$ cat src/rtl/mem_burst_arbiter.sv
// mem_burst_arbiter: round-robin arbiter with per-owner burst hold (clk, rst async active-low, req in; grant/grant_idx/grant_valid/burst_end out)
module mem_burst_arbiter #(
  parameter int PORT = 8,
  parameter int MAX_BURST = 16,
  parameter int IDXW = PORT > 1 ? $clog2(PORT) : 1
) (
  input  logic            clk,
  input  logic            rst,
  input  logic [PORT-1:0] req,
  output logic [PORT-1:0] grant,
  output logic [IDXW-1:0] grant_idx,
  output logic            grant_valid,
  output logic            burst_end
);
  localparam int BW = $clog2(MAX_BURST) + 1;
  localparam logic [BW-1:0] BEAT_MAX = BW'(MAX_BURST - 1);
  typedef enum logic {IDLE, GRANT} state_t;
  state_t state, state_nxt;
  logic [BW-1:0] beat, beat_nxt;
  logic [IDXW-1:0] last_owner, last_nxt, idx_nxt, pick, k;
  logic hold, any;
  always_comb begin
    pick = '0;
    k = '0;
    for (int i = PORT; i >= 1; i--) begin
      k = IDXW'((int'(last_owner) + i) % PORT);
      if (req[k]) pick = k;
    end
  end
  assign any = |req;
  assign hold = state == GRANT && req[grant_idx] && beat != BEAT_MAX;
  assign burst_end = state == GRANT && req[grant_idx] && beat == BEAT_MAX;
  assign grant_valid = |grant;
  always_comb begin
    state_nxt = hold || any ? GRANT : IDLE;
    idx_nxt = hold ? grant_idx : any ? pick : '0;
    last_nxt = hold || !any ? last_owner : pick;
    beat_nxt = hold ? beat + 1'b1 : '0;
  end
  always_ff @(posedge clk or negedge rst)
    if (!rst) begin
      state <= IDLE;
      grant <= '0;
      grant_idx <= '0;
      beat <= '0;
      last_owner <= IDXW'(PORT - 1);
    end else begin
      state <= state_nxt;
      grant <= state_nxt == GRANT ? PORT'(1) << idx_nxt : '0;
      grant_idx <= idx_nxt;
      beat <= beat_nxt;
      last_owner <= last_nxt;
    end
endmodule

$ cat config.mk
export PLATFORM = ihp-sg13g2
export DESIGN_NAME = mem_burst_arbiter
export DESIGN_NICKNAME = d
export VERILOG_FILES = /design/src/rtl/mem_burst_arbiter.sv
export SDC_FILE = /design/constraint.sdc
export NUM_CORES = 1
export LEC_CHECK = 0
export ABC_AREA = 1
export BUFFER_PORTS_ARGS = -buffer_cell sg13g2_buf_2
export CAP_MARGIN = 20
export CORE_UTILIZATION = 58
export CTS_CLUSTER_DIAMETER = 60
export CTS_CLUSTER_SIZE = 4
export DETAILED_ROUTE_END_ITERATION = 8
export PLACE_DENSITY = 0.93
export SYNTH_ARGS = -nofsm -noshare
export SYNTH_HDL_FRONTEND = slang
export SYNTH_SLANG_ARGS = --single-unit
$ cat constraint.sdc
create_clock -name clk -period 1.85 [get_ports clk]
set_clock_uncertainty 0.1 [all_clocks]
set_input_delay 0.555 -clock clk [delete_from_list [all_inputs] [get_ports clk]]
set_output_delay 0.555 -clock clk [all_outputs]
set_load 0.05 [all_outputs]
==> run metrics, run 1 <==
Slew Limit Fails 0; Slew @ Worst Pin roughly 0.28 ns; max-fanout violation count 0; Max Cap Violations 0; r2r setup slk -0.21 ns; Num CTS Buffers 5; Routed WL 11100 um; initial antenna violation count 0; Nets between 300 and 400; Via density 6.94; gr ovfl total 0; fraction of layout cells with a size suffix above 1 41.6%; Syn Nets between 200 and 300; setup ws final -0.211 ns; Worst R2R Path Depth 20; required time of the critical path ~1.8 ns; slowest cell delay on critical path between 0.2 and 0.3 ns; Crit Path Max Fanout 7; synth unique cells 25; H-tree Lvls 2; row count 18; filler cell count around 100; multi-input gate area in the final layout 1860 um2; placed cell count roughly 320; Hold Startpoint beat[4]$_DFF_PN0_; Clock Latency Late Sink 0.19 ns; fin util roughly nine tenths; Die Height between 100 and 150 um; synthesis-to-finish area growth 50.4%; Worst setup SP type flip-flop; diodes inserted 0; fin crit period around 2.1 ns; most frequent cells in the layout buf_1 (67), nand2_2 (48), nand2_1 (47), buf_2 (32); total track usage under 10%; vias in the first global route around 1800; Max-Slew Margin vs Limit between 80% and 90%; via count approximately 2500; Metal3 WL roughly 4000 um; RSZ-0062 raised after global routing yes; worst min-delay path class flip-flop to flip-flop; Reg clk slew, reported paths around 0.050 ns; clk buf depth 2; drt pass-1 iters 5; most common cell after layout, fill and taps aside buf_1; Ys Warns 1; routed length on Metal2 4690 um; post-synthesis sequential area ratio ~35%; Final Cycle Share 111%; CTS Hold Bufs 0; Port Buffers 22; CP Class flip-flop to flip-flop; 1st-iter DRT viols between 400 and 500; clock tree sinks 20; Hold EP beat[4]$_DFF_PN0_; CP Cell Sequence buf_1, xor2_1, buf_2, buf_1, nand2_1, nand2_1, nand2_1, nand2_1, a21oi_2, nand2_1, nand2_2, nand2_2, nand2_2, nand2_2, nand2_2, nand2_2, nand3_1, buf_2, nand3_1, nor2_2; Die W around 100 um; most frequent CP cell nand2_2; Cell Count, Final, Fillers Out between 300 and 400; GP Congestion roughly 0.45; r2r endpoint grant[4]$_DFF_PN0_; Routed Antenna Nets 0; worst hold path cell count 2; Clock Root Buffer buf_4; area of the die ~11000 um2; largest net degree at the start of global routing 9; FF+latch count, synth 20; Critical R2R Launch last_owner[0]$_DFFE_PN1N_; syn_area_per_cell between 10 and 15 um2; TAP cells 0; Crit path arrival time 2.02 ns; failing checks negative setup slack; outcome finished with violations; top_reg_cell synth dfrbpq_1; Peak Freq 485 MHz; WL Metal4 between 2000 and 2500 um; DR WL/cell around 31 um; Initial Utilization about 60%; Setup violations, final 14; I/O pin count 23; Mapped Cells approximately 240; Core Area around 4700 um2; Hold Violations, Final 0; Sequential cell area 985 um2; crit end category flip-flop; DP Wirelength between 5000 and 6000 um; mapped cell area between 2000 and 3000 um2; CTS tree done; slowest CP cell dfrbpq_2; # DRC 0; first-pass GRT wire length ~11000 um
[cells in the mapped netlist (2+ instances only)]
cell	count	share of area [%]
a21oi_1	12	3.8
a21oi_2	3	1.5
and3_1	2	0.90
buf_2	2	0.64
dfrbpq_1	20	35
inv_1	26	5.0
inv_2	2	0.51
nand2_1	85	22
nand2_2	10	3.8
nand2b_1	3	0.96
nand3_1	17	5.4
nor2_1	27	6.9
nor2b_1	7	2.2
nor3_1	4	1.3
nor4_1	4	1.5
o21ai_1	8	2.6
xnor2_1	3	1.5
[worst max-delay path, delay by kind of cell, from the launching register on]
family | cells | cell delay [ns]
AND/OR/NAND/NOR | 14 | 0.97
buffers and inverters | 4 | 0.41
flip-flops | 1 | 0.25
XOR/XNOR | 1 | 0.11
AO/OA/AOI/OAI | 1 | 0.08
[how the worst max path moves through the flow]
| stage | startpoint | to | slack, ns | cells past startpoint |
|---|---|---|---|---|
| after floorplan | req[1] | grant[0]$_DFF_PN0_ | 0.08 | 18 |
| after global placement | req[1] | grant[0]$_DFF_PN0_ | -0.15 | 19 |
| after detailed placement | req[5] | grant[0]$_DFF_PN0_ | -0.20 | 19 |
| after CTS | req[2] | grant[4]$_DFF_PN0_ | -0.004 | 14 |
| after global routing | last_owner[0]$_DFFE_PN1N_ | grant[4]$_DFF_PN0_ | -0.32 | 20 |
| final | last_owner[0]$_DFFE_PN1N_ | grant[4]$_DFF_PN0_ | -0.21 | 20 |
[per-layer routing]
metal / up-vias / track usage [%] / share of wire [%]
Metal3: 332 / 11.4 / 36
Metal1: 1008 / - / -
Metal2: 1131 / 25.4 / 42
Metal5: - / 0 / 0.32
Metal4: 12 / 0.849 / 22
[registers in the layout, summed over array words and instances, names as in the netlist]
signal,cells
beat,5
grant_idx,3
last_owner,3
grant,8
state,1
[cells by family (layout without fill, tap and decap cells)]
group	count (synthesis)	after routing	share of synthesized area, %
AND/OR/NAND/NOR	163	163	46.5
buffers and inverters	32	147	8.58
AO/OA/AOI/OAI	24	24	8.32
flip-flops	20	20	34.6
XOR/XNOR	4	4	2.05
[metrics by stage]
step	hold WS (ns)	setup TNS, ns	worst slack, ns	area (um2)
floorplan	0.146	0	0.0845	2840
global placement	0.159	-1.14	-0.151	3420
detailed placement	0.159	-1.87	-0.196	3420
CTS	0.170	-0.00574	-0.00398	3650
global route	0.212	-3.21	-0.317	4260
finish	0.196	-1.75	-0.211	4260
[repair_timing]
| item | CTS | global route |
|---|---|---|
| pin swaps | 11 | 39 |
| setup buffers | 9 | 21 |
| setup endpoints to repair | 10 | 14 |
| resized for setup | 18 | 102 |
[cell type report]
cell class                      instances  area share, %
Sequential cell                        20           23.1
Clock buffer                            5           1.70
Multi-Input combinational cell        191           43.7
Timing Repair Buffer                  114           26.7
Inverter                               28           4.81
Power of run 1 is not shown: default switching activity piles up to over one toggle a cycle in this logic, so the estimate is an artifact.
==> run 2: changes to the inputs <==
--- a/config.mk
+++ b/config.mk
@@ -6,12 +6,13 @@
 export NUM_CORES = 1
 export LEC_CHECK = 0
 export ABC_AREA = 1
-export BUFFER_PORTS_ARGS = -buffer_cell sg13g2_buf_2
 export CAP_MARGIN = 20
-export CORE_UTILIZATION = 58
+export CORE_ASPECT_RATIO = 0.9
+export CORE_UTILIZATION = 63
 export CTS_CLUSTER_DIAMETER = 60
 export CTS_CLUSTER_SIZE = 4
 export DETAILED_ROUTE_END_ITERATION = 8
+export DONT_BUFFER_PORTS = 1
 export PLACE_DENSITY = 0.93
 export SYNTH_ARGS = -nofsm -noshare
 export SYNTH_HDL_FRONTEND = slang
==> run 2 against run 1 <==
The run still ends with negative setup slack unresolved. Flip-flop and latch count unchanged. Cell count decreased by 12%. Global-route usage about the same. Sequential share of layout area increased by 4.0 points. Critical path depth decreased by 3. Die area decreased by 5.3%. Setup slack improved by 0.062 ns. Largest cell class unchanged. Design area decreased by 15%. Register-to-register slack improved by 0.06 ns. Highest routed layer unchanged. First-iteration DRC count decreased by 15%. Routed wire length decreased by 19%.
==> run metrics, run 2 (synthesis results as in run 1) <==
filler cell count 125 (+24%); Metal3 WL 3340 um (-16%); routed length on Metal2 3770 um (-20%); row count 16 (-2); Clock Root Buffer buf_4; largest net degree at the start of global routing 21 (+12); Initial Utilization 66.9% (+7.0 points); fin crit period 2.00 ns (-0.0620 ns); Slew Limit Fails 0 (unchanged); Cell Count, Final, Fillers Out 314 (-12%); Sequential cell area 983 um2 (-0.18%); failing checks negative setup slack; synthesis-to-finish area growth 28.2%; first-pass GRT wire length 10400 um (-4.7%); outcome finished with violations; most common cell after layout, fill and taps aside nand2_1; multi-input gate area in the final layout 1780 um2 (-4.4%); clk buf depth 2 (unchanged); H-tree Lvls 2 (unchanged); 1st-iter DRT viols 381 (-15%); fraction of layout cells with a size suffix above 1 28.7% (-13 points); max-fanout violation count 0 (unchanged); DR WL/cell 28.5 um (-8.1%); GP Congestion 0.436 (-2.8%); Nets 326 (-12%); Port Buffers 0 (-100%); TAP cells 0 (unchanged); Slew @ Worst Pin 0.313 ns (+0.0361 ns); hold slack 0.188 ns (-0.00735 ns); DP Wirelength 4720 um (-6.2%); Setup violations, final 10 (-4); required time of the critical path 1.81 ns (about the same); Routed WL 8960 um (-19%); most frequent cells in the layout nand2_1 (60), buf_1 (54), nand2_2 (35), inv_1 (19); WL Metal4 1850 um (-23%); Hold Violations, Final 0 (unchanged); Max Cap Violations 0 (unchanged); total track usage 8.97% (+0.044 points); Die Height 98.6 um (-6.0%); gr ovfl total 0 (unchanged); vias in the first global route 1678 (-8.4%); Largest Register grant; Final Cycle Share 108% (-3.3 points); diodes inserted 0 (unchanged); Worst setup SP type flip-flop; setup ws final -0.149 ns (+0.0620 ns); Crit path arrival time 1.96 ns (-0.06 ns); RSZ-0062 raised after global routing yes; largest registers grant (8), beat (5); I/O pin count 23 (unchanged); Peak Freq 500 MHz (+3.1%); CTS tree done; placed cell count 286 (-12%); Clock Latency Late Sink 0.19 ns (about the same); Routed Antenna Nets 0 (unchanged); CP Class flip-flop to flip-flop; max reg flops 8 (unchanged); # DRC 0 (unchanged); initial antenna violation count 0 (unchanged); fin util 85.7% (-4.3 points); Crit Path Max Fanout 5 (-2); area of the die 10400 um2 (-5.3%); Num CTS Buffers 5 (unchanged); crit end category flip-flop; via count 2222 (-11%); clock tree sinks 20 (unchanged); Die W 106 um (+0.76%); Core Area 4240 um2 (-10%); worst min-delay path class flip-flop to flip-flop; Reg clk slew, reported paths 0.05 ns (about the same); Max-Slew Margin vs Limit 87.5% (-1.4 points); Via density 7.08 (+2.0%); drt pass-1 iters 5 (unchanged)
[run 2: cell count changes in the layout (fill, tap and decap cells not counted), moves of 3 or more]
cell and delta:
buf_1 -13, buf_2 -23, buf_8 -4, inv_1 +6, inv_2 -3, nand2_1 +13, nand2_2 -13, nor2_1 +4
nor2_2 -4
[run 2: worst paths after layout]
check / depth (start not counted) / startpoint / to / slack, ns
setup / recovery: 17 / last_owner[1]$_DFFE_PN1N_ / grant[0]$_DFF_PN0_ / -0.15
hold / removal: 2 / beat[4]$_DFF_PN0_ / beat[4]$_DFF_PN0_ / 0.19
setup reg to reg: 17 / last_owner[1]$_DFFE_PN1N_ / grant[0]$_DFF_PN0_ / -0.15
hold reg to reg: 2 / beat[4]$_DFF_PN0_ / beat[4]$_DFF_PN0_ / 0.19
max in group asynchronous: 0 / rst / grant[4]$_DFF_PN0_ / 1.27
min in group asynchronous: 0 / rst / last_owner[2]$_DFFE_PN1N_ / 0.36
[run 2: repair_timing]
action / 4_1_cts / 5_1_grt
pin swaps: 3 / 20
endpoints found under the setup margin: 8 / 14
hold buffers: 0 / 0
setup buffers: 2 / 21
gates resized for setup: 5 / 59
gates cloned: 0 / 0
[run 2: layout make-up]
class / count / area share (%)
multi-input cells: 191 / 49.0
flip-flops and latches: 20 / 27.1
repair buffers: 70 / 17.1
inverters: 28 / 4.84
clock buffers: 5 / 2.00
[run 2: worst max-delay path, stage by stage (launching register included)]
cell and delay, ns:
dfrbpq_2 0.24, buf_1 0.10, xor2_1 0.17, buf_2 0.13, nand2_1 0.08, nand2_2 0.06, nor2_2 0.05, nor2_2 0.11
o21ai_1 0.10, nand2_1 0.06, nand2_1 0.07, nand2_1 0.06, nand2_2 0.05, nand2_2 0.03, nand2_2 0.06, a21oi_2 0.11
nand3_1 0.17, nor2_2 0.10
[run 2: per-stage QoR]
stage	cell area, um2	TNS [ns]	worst slack [ns]
floorplan	2840	0	0.0845
global placement	3140	-0.0483	-0.0161
detailed placement	3140	-0.719	-0.140
CTS	3240	0	0.00688
global route	3630	-2.27	-0.245
finish	3630	-0.857	-0.149
[run 2: metal layers]
metal   GRT usage (%)  up-vias  share of wire (%)
Metal5              0        -              0.011
Metal4          0.237        2                 21
Metal3           11.9      301                 37
Metal2           25.5      996                 42
Metal1              -      923                  -
Power of run 2 is left out for the same reason.
==> run 3: changes to the inputs <==
--- a/config.mk
+++ b/config.mk
@@ -8,12 +8,13 @@
 export ABC_AREA = 1
 export CAP_MARGIN = 20
 export CORE_ASPECT_RATIO = 0.9
-export CORE_UTILIZATION = 63
+export CORE_UTILIZATION = 25
 export CTS_CLUSTER_DIAMETER = 60
 export CTS_CLUSTER_SIZE = 4
 export DETAILED_ROUTE_END_ITERATION = 8
 export DONT_BUFFER_PORTS = 1
-export PLACE_DENSITY = 0.93
+export PLACE_DENSITY = 0.5
+export REMOVE_ABC_BUFFERS = 1
 export SYNTH_ARGS = -nofsm -noshare
 export SYNTH_HDL_FRONTEND = slang
 export SYNTH_SLANG_ARGS = --single-unit
==> constraint.sdc (replaced) <==
create_clock -name clk -period 2 [get_ports clk]
set_clock_uncertainty 0.1 [all_clocks]
set_input_delay 0.6 -clock clk [delete_from_list [all_inputs] [get_ports clk]]
set_output_delay 0.6 -clock clk [all_outputs]
set_load 0.05 [all_outputs]
==> run 3 against run 2 <==
The flow now finishes without violations. Core utilization is 57 points lower. First-iteration DRC count is 82% lower. Global-route usage is 4.9 points lower. Hold slack worse by 0.017 ns. Critical path depth is 10 lower. Non-clock buffer count is 23 lower. Via count is 28% lower. Setup slack better by 0.24 ns. Routed wire length is 35% lower. Design area is 12% lower. Critical endpoint is now burst_end.
==> run metrics, run 3 (synthesis results as in run 1) <==
outcome complete, no violations; setup ws final 0.0882 ns (+0.237 ns); CTS tree done; synthesis-to-finish area growth 13.3%; clock tree sinks 20 (unchanged); area post-placement 3090 um2 (-1.8%); H-tree Lvls 2 (unchanged); row count 26 (+10); largest net degree at the start of global routing 21 (unchanged); Nets 303 (-7.1%); most frequent cells in the layout nand2_1 (84), buf_1 (37), nor2_1 (26), inv_1 (24), dfrbpq_1 (19); max reg flops 8 (unchanged); Worst setup SP type primary input; Metal3 WL 2800 um (-16%); TAP cells 0 (unchanged); Die Height 136 um (+38%); Final Cycle Share between 90% and 100%; Die W 147 um (+39%); WP buf/inv 2 (unchanged); area of the die 20000 um2 (+92%); Num CTS Buffers 5 (unchanged); max-fanout violation count 0 (unchanged); Routed WL 5840 um (-35%); clk buf depth 2 (unchanged); gr ovfl total 0 (unchanged); Max-Slew Margin vs Limit 88.0% (+0.43 points); WL Metal4 33 um (-98%); DP Wirelength 4880 um (+3.5%); GP Congestion 0.436 (unchanged); vias in the first global route 1652 (-1.5%); Hold Violations, Final 0 (unchanged); initial antenna violation count 0 (unchanged); Reg clk slew, reported paths 0.04 ns (about the same); crit end category output port; Crit Path Max Fanout 4 (-1); most frequent CP cell a21oi_1; diodes inserted 0 (unchanged); routed length on Metal2 3000 um (-20%); required time of the critical path 1.30 ns (-0.51 ns); slowest CP cell nand2_1; Clock Root Buffer buf_4; Design Area, Final 3210 um2 (-12%); # DRC 0 (unchanged); drt pass-1 iters 4 (-1); I/O pin count 23 (unchanged); Crit path arrival time 1.21 ns (-0.75 ns); Peak Freq between 500 and 600 MHz; dpl ws -0.0312 ns (+0.109 ns); largest registers grant (8), beat (5); Routed Antenna Nets 0 (unchanged); Slew @ Worst Pin 0.302 ns (-0.0109 ns); most common cell after layout, fill and taps aside nand2_1; total track usage 4.06% (-4.9 points); worst min-delay path class flip-flop to flip-flop; Max Cap Violations 0 (unchanged); CP Cell Sequence inv_1, a21oi_1, a22oi_1, a21oi_1, nand2_1, nor2_2, buf_8; 1st-iter DRT viols 69 (-82%); Port Buffers 0 (unchanged); Setup violations, final 0 (-10); CTS Hold Bufs 0 (unchanged); critical path's top delay family compound AO/OA/AOI/OAI gates; CP Class primary input to output port; fin crit period roughly 1.9 ns; via count 1603 (-28%); fin util 29.2% (-57 points); first-pass GRT wire length 9420 um (-9.7%); slowest cell delay on critical path 0.12 ns (-0.12 ns); Via density 5.51 (-22%); Clock Latency Late Sink 0.19 ns (about the same); Slew Limit Fails 0 (unchanged); Initial Utilization 25.8% (-41 points); DR WL/cell 20.1 um (-30%); Largest Register grant; Core Area 11000 um2 (+160%); fraction of layout cells with a size suffix above 1 12.7% (-16 points)
-- run 3: cell types whose count changed in the layout (fill, tap and decap cells not counted), sizes merged --
cell  change
buf      -23
-- run 3: repair_timing --
action	in CTS	in global routing
resized for setup	0	9
hold endpoints to repair	0	0
setup endpoints to repair	0	9
setup buffers	0	4
-- run 3: layer usage --
metal | GRT usage [%] | share of wire, %
Metal2 | 9.18 | 51
Metal3 | 7.29 | 48
Metal4 | 0 | 0.57
Metal5 | 0 | 0
-- run 3: worst paths after layout --
check,start,to,slack [ns],cells past startpoint
worst max-delay path,req[6],burst_end,0.09,7
worst min-delay path,beat[0]$_DFF_PN0_,beat[0]$_DFF_PN0_,0.17,1
worst max register to register,last_owner[1]$_DFFE_PN1N_,grant[7]$_DFF_PN0_,0.18,17
worst min register to register,beat[0]$_DFF_PN0_,beat[0]$_DFF_PN0_,0.17,1
max in group asynchronous,rst,grant[4]$_DFF_PN0_,1.36,0
min in group asynchronous,rst,grant_idx[0]$_DFF_PN0_,0.41,0
-- run 3: final cells by class --
class / count / area (um2)
fillers: 797 / 7780
multi-input cells: 191 / 1620
flip-flops and latches: 20 / 982
repair buffers: 47 / 379
inverters: 28 / 160
clock buffers: 5 / 72.6
-- run 3: metrics by stage --
step / setup TNS [ns] / instances / hold slack (ns)
2_1_floorplan: 0 / 239 / 0.145
3_3_place_gp: -0.226 / 282 / 0.158
3_5_place_dp: -0.0651 / 282 / 0.168
4_1_cts: 0 / 287 / 0.176
5_1_grt: -0.00229 / 291 / 0.196
6_report: 0 / 291 / 0.171
-- run 3: worst reg2reg max path, stage by stage, from the launching register on --
cell and delay, ns:
dfrbpq_1 0.26, xnor2_1 0.12, buf_2 0.14, nand2_1 0.07, o21ai_1 0.07, nor2_1 0.08, buf_1 0.08, nor2b_1 0.05
nand2_1 0.06, nand2_1 0.04, nand2_1 0.05, nand2_1 0.04, nand2_1 0.05, nand2_1 0.04, nand2_1 0.09, a21oi_2 0.12
buf_2 0.11, nor2b_1 0.10
Power of run 3 is left out for the same reason.
